File: src/rtl/qspi_slave_if.sv
`timescale 1ns/1ps
// qspi_slave_if
// SPI / quad-SPI slave front-end running entirely in the clk domain.
// The master pins are oversampled through a synchronizer. MOSI is
// deserialized into bytes on a valid/ready stream. Response bytes are
// serialized onto MISO, and MISO advances on each SCLK falling edge.
//
// Ports
//   clk, rst_n        system clock, asynchronous active-low reset
//   spi_sclk          SPI clock from master (mode 0, idle low)
//   spi_cs_n          chip select, active low
//   spi_mosi[3:0]     master->slave lanes
//   spi_miso[3:0]     slave->master lanes
//   spi_miso_oe[3:0]  per-lane output enable
//   lane_mode[1:0]    00 = 1 lane, 01 = 2 lanes, 1x = 4 lanes (latched at frame start)
//   rx_data/rx_valid/rx_ready   received byte stream
//   tx_data/tx_valid/tx_ready   response byte source (tx_ready pulses on take)
//   busy              frame in progress
//   rx_ovf, tx_udf, frame_err   sticky error flags, cleared by clr_flags
module qspi_slave_if #(
    parameter int         SYNC_STAGES = 2,
    parameter logic [7:0] TX_IDLE     = 8'hFF
) (
    input  logic       clk,
    input  logic       rst_n,
    input  logic       spi_sclk,
    input  logic       spi_cs_n,
    input  logic [3:0] spi_mosi,
    output logic [3:0] spi_miso,
    output logic [3:0] spi_miso_oe,
    input  logic [1:0] lane_mode,
    output logic [7:0] rx_data,
    output logic       rx_valid,
    input  logic       rx_ready,
    input  logic [7:0] tx_data,
    input  logic       tx_valid,
    output logic       tx_ready,
    output logic       busy,
    output logic       rx_ovf,
    output logic       tx_udf,
    output logic       frame_err,
    input  logic       clr_flags
);

    typedef enum logic {IDLE, ACTIVE} state_t;

    // Lane select encoding: 0 = 1 lane, 1 = 2 lanes, 2 = 4 lanes
    function automatic logic [3:0] lane_group(input logic [7:0] b, input logic [1:0] ls);
        case (ls)
            2'd0:    lane_group = {3'b000, b[0]};
            2'd1:    lane_group = {2'b00, b[1:0]};
            default: lane_group = b[3:0];
        endcase
    endfunction

    function automatic logic [3:0] lane_mask(input logic [1:0] ls);
        case (ls)
            2'd0:    lane_mask = 4'b0001;
            2'd1:    lane_mask = 4'b0011;
            default: lane_mask = 4'b1111;
        endcase
    endfunction

    // Synchronizers
    logic [SYNC_STAGES-1:0] sclk_pipe;
    logic [SYNC_STAGES-1:0] cs_pipe;
    logic [SYNC_STAGES-1:0] flush_sr;
    logic [3:0]             mosi_pipe [SYNC_STAGES];

    always_ff @(posedge clk or negedge rst_n) begin
        if (!rst_n) begin
            sclk_pipe <= '0;
            cs_pipe   <= '1;
            flush_sr  <= '0;
            for (int i = 0; i < SYNC_STAGES; i++) mosi_pipe[i] <= 4'h0;
        end else begin
            sclk_pipe    <= {sclk_pipe[SYNC_STAGES-2:0], spi_sclk};
            cs_pipe      <= {cs_pipe[SYNC_STAGES-2:0], spi_cs_n};
            flush_sr     <= {flush_sr[SYNC_STAGES-2:0], 1'b1};
            mosi_pipe[0] <= spi_mosi;
            for (int i = 1; i < SYNC_STAGES; i++) mosi_pipe[i] <= mosi_pipe[i-1];
        end
    end

    logic       sclk_s, cs_s;
    logic [3:0] mosi_s;
    assign sclk_s = sclk_pipe[SYNC_STAGES-1];
    assign cs_s   = cs_pipe[SYNC_STAGES-1];
    assign mosi_s = mosi_pipe[SYNC_STAGES-1];

    // Edge detection. A frame start is only accepted once CS_n has been
    // seen high after the synchronizer has flushed its reset values, so a
    // frame already in progress when reset releases is ignored.
    logic sclk_d, cs_d, armed;

    always_ff @(posedge clk or negedge rst_n) begin
        if (!rst_n) begin
            sclk_d <= 1'b0;
            cs_d   <= 1'b1;
            armed  <= 1'b0;
        end else begin
            sclk_d <= sclk_s;
            cs_d   <= cs_s;
            if (flush_sr[SYNC_STAGES-1] && cs_s) armed <= 1'b1;
        end
    end

    logic sclk_rise, sclk_fall, cs_fall, cs_rise;
    assign sclk_rise = sclk_s & ~sclk_d;
    assign sclk_fall = ~sclk_s & sclk_d;
    assign cs_fall   = armed & cs_d & ~cs_s;
    assign cs_rise   = cs_s & ~cs_d;

    // Datapath state
    state_t     state;
    logic [1:0] lsel;
    logic [2:0] beat_cnt;
    logic [7:0] rx_shift;
    logic [7:0] tx_shift;

    logic [1:0] lsel_in;
    logic [7:0] tx_byte;
    logic [7:0] rx_next;
    logic [7:0] tx_next;
    logic [2:0] beat_max;

    always_comb begin
        lsel_in  = (lane_mode == 2'b00) ? 2'd0 : (lane_mode == 2'b01) ? 2'd1 : 2'd2;
        tx_byte  = tx_valid ? tx_data : TX_IDLE;
        // New group enters at the top and the register shifts right, so
        // after B beats the first (least significant) group sits in bit 0.
        rx_next  = rx_shift;
        tx_next  = tx_shift;
        beat_max = 3'd1;
        case (lsel)
            2'd0: begin
                rx_next  = {mosi_s[0], rx_shift[7:1]};
                tx_next  = {1'b0, tx_shift[7:1]};
                beat_max = 3'd7;
            end
            2'd1: begin
                rx_next  = {mosi_s[1:0], rx_shift[7:2]};
                tx_next  = {2'b00, tx_shift[7:2]};
                beat_max = 3'd3;
            end
            default: begin
                rx_next  = {mosi_s, rx_shift[7:4]};
                tx_next  = {4'h0, tx_shift[7:4]};
                beat_max = 3'd1;
            end
        endcase
    end

    always_ff @(posedge clk or negedge rst_n) begin
        if (!rst_n) begin
            state       <= IDLE;
            lsel        <= 2'd0;
            beat_cnt    <= 3'd0;
            rx_shift    <= 8'h00;
            tx_shift    <= 8'h00;
            spi_miso    <= 4'h0;
            spi_miso_oe <= 4'h0;
            rx_data     <= 8'h00;
            rx_valid    <= 1'b0;
            tx_ready    <= 1'b0;
            busy        <= 1'b0;
            rx_ovf      <= 1'b0;
            tx_udf      <= 1'b0;
            frame_err   <= 1'b0;
        end else begin
            tx_ready <= 1'b0;
            // Clears come first so that a set later in this block wins.
            if (clr_flags) begin
                rx_ovf    <= 1'b0;
                tx_udf    <= 1'b0;
                frame_err <= 1'b0;
            end
            if (rx_valid && rx_ready) rx_valid <= 1'b0;

            case (state)
                IDLE: begin
                    if (cs_fall) begin
                        lsel        <= lsel_in;
                        beat_cnt    <= 3'd0;
                        rx_shift    <= 8'h00;
                        tx_shift    <= tx_byte;
                        tx_ready    <= tx_valid;
                        if (!tx_valid) tx_udf <= 1'b1;
                        spi_miso    <= lane_group(tx_byte, lsel_in);
                        spi_miso_oe <= lane_mask(lsel_in);
                        busy        <= 1'b1;
                        state       <= ACTIVE;
                    end
                end
                ACTIVE: begin
                    if (cs_rise) begin
                        if (beat_cnt != 3'd0) frame_err <= 1'b1;
                        spi_miso    <= 4'h0;
                        spi_miso_oe <= 4'h0;
                        busy        <= 1'b0;
                        state       <= IDLE;
                    end else if (sclk_rise) begin
                        rx_shift <= rx_next;
                        if (beat_cnt == beat_max) begin
                            beat_cnt <= 3'd0;
                            if (!rx_valid || rx_ready) begin
                                rx_data  <= rx_next;
                                rx_valid <= 1'b1;
                            end else begin
                                rx_ovf <= 1'b1;
                            end
                        end else begin
                            beat_cnt <= beat_cnt + 3'd1;
                        end
                    end else if (sclk_fall) begin
                        if (beat_cnt == 3'd0) begin
                            // Byte boundary just crossed: start the next response byte.
                            tx_shift <= tx_byte;
                            tx_ready <= tx_valid;
                            if (!tx_valid) tx_udf <= 1'b1;
                            spi_miso <= lane_group(tx_byte, lsel);
                        end else begin
                            tx_shift <= tx_next;
                            spi_miso <= lane_group(tx_next, lsel);
                        end
                    end
                end
                default: state <= IDLE;
            endcase
        end
    end

endmodule

File: config.mk
export PLATFORM = ihp-sg13g2
export DESIGN_NAME = qspi_slave_if
export DESIGN_NICKNAME = d
export VERILOG_FILES = /design/src/rtl/qspi_slave_if.sv
export SDC_FILE = /design/constraint.sdc
export NUM_CORES = 1
export LEC_CHECK = 0
export BUFFER_PORTS_ARGS = -buffer_cell sg13g2_buf_2
export CAP_MARGIN = 20
export CORE_MARGIN = 22
export CORE_UTILIZATION = 57
export DETAILED_ROUTE_END_ITERATION = 12
export GPL_TIMING_DRIVEN = 0
export PLACE_DENSITY = 0.93
export SYNTH_ARGS = -nofsm -noshare
export SYNTH_HDL_FRONTEND = slang
export SYNTH_SLANG_ARGS = --single-unit
File: constraint.sdc
create_clock -name clk -period 1.5 [get_ports clk]
set_input_delay 0.225 -clock clk [delete_from_list [all_inputs] [get_ports clk]]
set_output_delay 0.225 -clock clk [all_outputs]
set_load 0.05 [all_outputs]
### After elaboration in Yosys (flattened, before gate mapping)

Index checks and enable logic that the tools add are counted.

* register bits after elaboration: 61
* output and inout bits: 22
* logic and storage cells: 131

* add/sub/neg operators: 1
* eq/ne operators: 12
* mux-type cells: 70
* bitwise gates (word level): 11
* reduce and logical (&&, ||, !) cells: 15

Operators by type and width (number)
* $mux W8: 9
* $pmux W4 S2: 6
* $pmux W8 S2: 3
* $mux W1: 32
* $mux W4: 7
* $pmux W7 S2: 1
* $mux W3: 4
* $ne A2 B2 Y1 const B: 6
* $pmux W3 S2: 2
* $pmux W1 S2: 4
* $eq A2 B1 Y1 const B: 3
* $logic_not A2 Y1: 3
* $ne A3 B3 Y1 const B: 2
* $not A1 Y1: 6
* $reduce_and A3 Y1: 2
* $and A1 B1 Y1: 5
* $reduce_and A5 Y1: 1
* $mux W2: 2
* $reduce_and A2 Y1: 2
* $reduce_and A4 Y1: 1
* $add A3 B1 Y3 const B: 1
* $eq A3 B3 Y1: 1
* $logic_not A3 Y1: 1
* $reduce_bool A3 Y1: 1
* other kinds (3): 4

### Logic depth before layout (Yosys ltp)

* depth in word-level cells: 8
* depth in mapped cells: 6
* gate-level depth less buffers: 4

### Least setup slack after synthesis

OpenSTA, ideal clock, no wires.

* kind: register -> register
* start: reg rx_valid
* end: reg rx_data[0]
* setup time: 0.123 ns
* arrival time: 1.088 ns
* required time: 1.377 ns
* slack: 0.288 ns
* stages on the path, launching flop included: 5
* buffers on the path: 0
* period minus slack after synthesis: 1.212 ns
* path through: dfrbpq_1 -> nand2b_1 -> nand4_1 -> nor3_2 -> mux2_1

* word-level cells in the longest chain between the ends: 3

Ends and longest elaborated chain
* start: declaration: RTL line 33 `output logic rx_valid,`
* start signal: assignment: RTL line 164 `rx_valid <= 1'b0;`
* start signal: assignment: RTL line 178 `if (rx_valid && rx_ready) rx_valid <= 1'b0;`
* start signal: assignment: RTL line 208 `rx_valid <= 1'b1;`
* $logic_not A1 Y1: RTL line 206 `if (!rx_valid || rx_ready) begin`
* $logic_or A1 B1 Y1: RTL line 206
* $reduce_and A5 Y1 (no line)
* end signal: assignment: RTL line 207 `rx_data <= rx_next;`
* end: declaration: RTL line 32 `output logic [7:0] rx_data,`

No other way between the ends.
A chain may end at the register's enable or synchronous reset.

### Worst setup path after layout

* start: reg lsel[1]
* end: reg rx_data[6]

* word-level cells in the longest chain between the ends: 4
* elaborated cells between the ends (all ways): 6
* classes of those cells: eq/ne (2); mux (2); reduce/logical (2)

Ends and longest elaborated chain
* start: declaration: RTL line 116 `logic [1:0] lsel;`
* start signal: assignment: RTL line 183 `lsel <= lsel_in;`
* $eq A2 B1 Y1 or $logic_not A2 Y1 (tied branches): RTL line 135 `case (lsel)`
* $pmux W3 S2: RTL line 135
* $eq A3 B3 Y1: RTL line 204 `if (beat_cnt == beat_max) begin`
* $reduce_and A5 Y1 (no line)

Parallel ways exist; a longest one is shown, timed or not.

==> results.txt <==
The flow ran to the end, but the final reports show violations. The checks that failed: fanout limit. Ranked by total cell area, the synthesized netlist is headed by sg13g2_dfrbpq_1, sg13g2_mux2_1, sg13g2_o21ai_1.

The initial utilization of the core area, before any placement, comes to 0.5929. Measured in cells, the most critical reg-to-reg path has a length of 7. The category of the worst setup path capture point is a register. Among all cell types in the netlist, the one instantiated most often is sg13g2_dfrbpq_1. The iteration-0 DRC count of the detailed router is 151. In the final routing, the length of wire on Metal2 measures 5171 µm. The final layout net count came out at 383.

The final antenna-violating net count came out at 0. STA classifies the critical path startpoint as a register. The average wire per cell in the routed design came out at 26.14 µm.

The final antenna diode count came out at 0. The share of the cycle needed by the critical path after routing came out at 0.9115. In the final layout, the share of cells above drive strength 1 is 0.1744. The distinct cell type count of the synthesized netlist is 29.

The leakage dissipation came out at 193.6 nW. The worst hold path stage count came out at 3. The average cell area after synthesis came out at 18.65 µm². Dividing total power by cell area gives a power density of 865.3 nW/µm².

The setup path with the least slack is of type reg2reg. After technology mapping, the gate count stands at 270. The number of vias in the routed layout came out at 2269.

The global-route wire length before repair is 14870 µm. The detailed router used layers up to and including Metal4. The slew of the pin with the lowest slew margin is 0.4520 ns. The width of the die is 138.0 µm. The setup-violating endpoint count in the final report came out at 0.

The data arrival time of the critical path came out at 1.57 ns. The portion of the post-synthesis area used by sequential elements came out at 0.5546. In the global route stage, overall resource usage came out at 0.07035. Setup slack closes at 0.1328 ns. The final count of pins violating max slew is 0. The total number of H-tree levels is 4. The clock tree from TritonCTS is done. The number of non-filler instances in the completed layout came out at 367. The largest clock skew in the final design is 0.004968 ns.

The die extent in y came out at 138.0 µm. The tightest min-delay check is of the in2reg type. The area growth from synthesis to layout is 21.66%. The data required time of the critical path came out at 1.70 ns. The count of unresolved DRC violations after routing came out at 0. The share of the synthesized area in the top cell type is 0.5546. The worst-skew pair later-pin latency is 0.33 ns. Across the run, the number of max-cap violations was 0.

The number of endpoints with negative hold slack in the final report was 0. The number of antenna violations at the first check in global routing is 0. After detailed routing, the Metal3 layer carries 4019 µm of wire.

The most used flip-flop cell after synthesis is sg13g2_dfrbpq_1. The number of max-fanout violations in the final report is 1. The post-synthesis instance area is 5035 µm². The overall overflow remaining after global route is 0. After clock tree synthesis, the clock-pin slew on the worst setup and hold paths is 0.03 ns. The library cell with the largest summed area after synthesis is sg13g2_dfrbpq_1. The post-place setup slack is -0.1000 ns. The total wire length is 9595 µm. The weighted congestion at the end of routability-driven global placement came out at 0.5131. The peak fanout along the critical path came out at 8. The number of instances in the placed design is 333. The routed wire length on Metal4 came out at 403 µm.

The tightest slew margin relative to the limit came out at 0.8197. The number of tap cells inserted is 0. The number of global-route vias before repair is 2272. The maximum VDD drop came out at 0.007843 V.

The mean number of vias per cell came out at 6.183. The maximum count of clock buffers along a single path is 2. The number of storage elements in the synthesis netlist is 57. The smallest clock period supported by the final layout is computed as 1.367 ns.

The post-detailed-placement half-perimeter wirelength is 7242 µm. The tree is rooted in a sg13g2_buf_4. The number of clock sinks is 57. The net count after synthesis came out at 291. The pin count of the biggest net entering global routing came out at 17.

Ranked by instance count, the synthesized netlist is headed by sg13g2_dfrbpq_1, sg13g2_mux2_1, sg13g2_o21ai_1. The I/O pin count came out at 43. Setup repair after global routing left no endpoint under its margin. The area of the die is 19040 µm². The first detailed-routing pass took 4 iterations. The standard-cell row count is 24.

The number of buffers created by CTS came out at 17. The count of synthesis-stage warnings from yosys is 1. The region available for standard cell placement spans 8491 µm². The count of buffers added on input and output ports is 41. The upper clock frequency limit is 0.7314 GHz.
## stage by stage
| step | util | hold slack, ns | setup TNS, ns | instance area [µm²] | total power [W] |
|---|---|---|---|---|---|
| 6_report | 0.7214 | 0.09874 | 0 | 6125 | 0.005300 |
| 5_1_grt | 0.7214 | 0.09766 | 0 | 6125 | 0.005505 |
| 3_3_place_gp | 0.6368 | 0.1839 | 0 | 5407 | 0.003932 |
| 2_1_floorplan | - | 0.1836 | 0 | 5035 | 0.003624 |
| 3_5_place_dp | 0.6556 | 0.1848 | -0.1987 | 5567 | 0.004040 |
| 4_1_cts | 0.7186 | 0.08927 | 0 | 6102 | 0.005322 |
## flip-flops by register name, summed over array words and instances, names as in the netlist, 2 cells and up
signal	count
spi_miso_oe	3
tx_shift	7
beat_cnt	3
spi_miso	4
flush_sr	2
sclk_pipe	2
mosi_pipe	4
lsel	2
rx_shift	7
mosi_s	4
cs_pipe	2
rx_data	8
## layout by cell type (no fill, tap or decap), drive strengths merged, types with 10 or more instances in the layout
cell    Yosys  final
buf        17    101
nand2      17     17
a22oi      10     10
inv        13     20
o21ai      28     28
mux2       32     32
nor2       11     11
nand2b     25     25
a21oi      11     11
dfrbpq     57     57
## final timing paths
path	slack (ns)	end	startpoint
max	0.13	rx_data[6]	lsel[1]
min	0.1	lsel[0]	lane_mode[0]
max reg2reg	0.13	rx_data[6]	lsel[1]
min reg2reg	0.19	sclk_pipe[1]	sclk_pipe[0]
max in group asynchronous	0.57	rx_data[4]	rst_n
min in group asynchronous	0.19	tx_shift[3]	rst_n
## routing by layer
layer / vias to the layer above / global-route usage
Metal5: - / 0
Metal4: 0 / 0.0002434
Metal2: 1032 / 0.1850
Metal1: 1165 / -
Metal3: 72 / 0.1061
## timing repair
item | 4_1_cts | 5_1_grt
setup endpoints to repair | 3 | 2
pin swaps | 2 | 1
setup buffers | 1 | 3
endpoints found under the hold margin | 6 | 0
hold buffers | 6 | 0
gates cloned | 0 | 0
gates resized for setup | 0 | 0
## cell type report
class                           instances  area (µm²)
Buffer                                 17       147.0
Clock buffer                           17       391.9
Clock inverter                          7       38.10
Fill cell                             372        2366
Inverter                               13       70.76
Multi-Input combinational cell        182        2018
Sequential cell                        57        2792
Tie cell                                1       7.258
Timing Repair Buffer                   73       660.4
## power by group
part,switching [W],internal (W),total [W]
sequential,0.000185,0.00251,0.00269
combinational,0.000768,0.000580,0.00135
clock,0.000443,0.000815,0.00126
## critical path, cell delays in order, from the launching register on
cell and delay, ns:
sg13g2_dfrbpq_1 0.20, sg13g2_buf_1 0.11, sg13g2_buf_1 0.19, sg13g2_buf_1 0.15, sg13g2_buf_1 0.21, sg13g2_o21ai_1 0.16
sg13g2_or4_1 0.18, sg13g2_o21ai_1 0.04
## cells by family (layout without fill, tap and decap cells)
| family | count (synthesis) | in the layout | synth area share |
|---|---|---|---|
| xor+xnor | 1 | 1 | 0.002883 |
| buf+inv | 30 | 127 | 0.04325 |
| compound gates | 58 | 58 | 0.1145 |
| mux | 32 | 32 | 0.1153 |
| flops | 57 | 57 | 0.5546 |
| simple gates | 91 | 91 | 0.1679 |
| other cells | 1 | 1 | 0.001442 |
(Power assumes the default switching activity.)
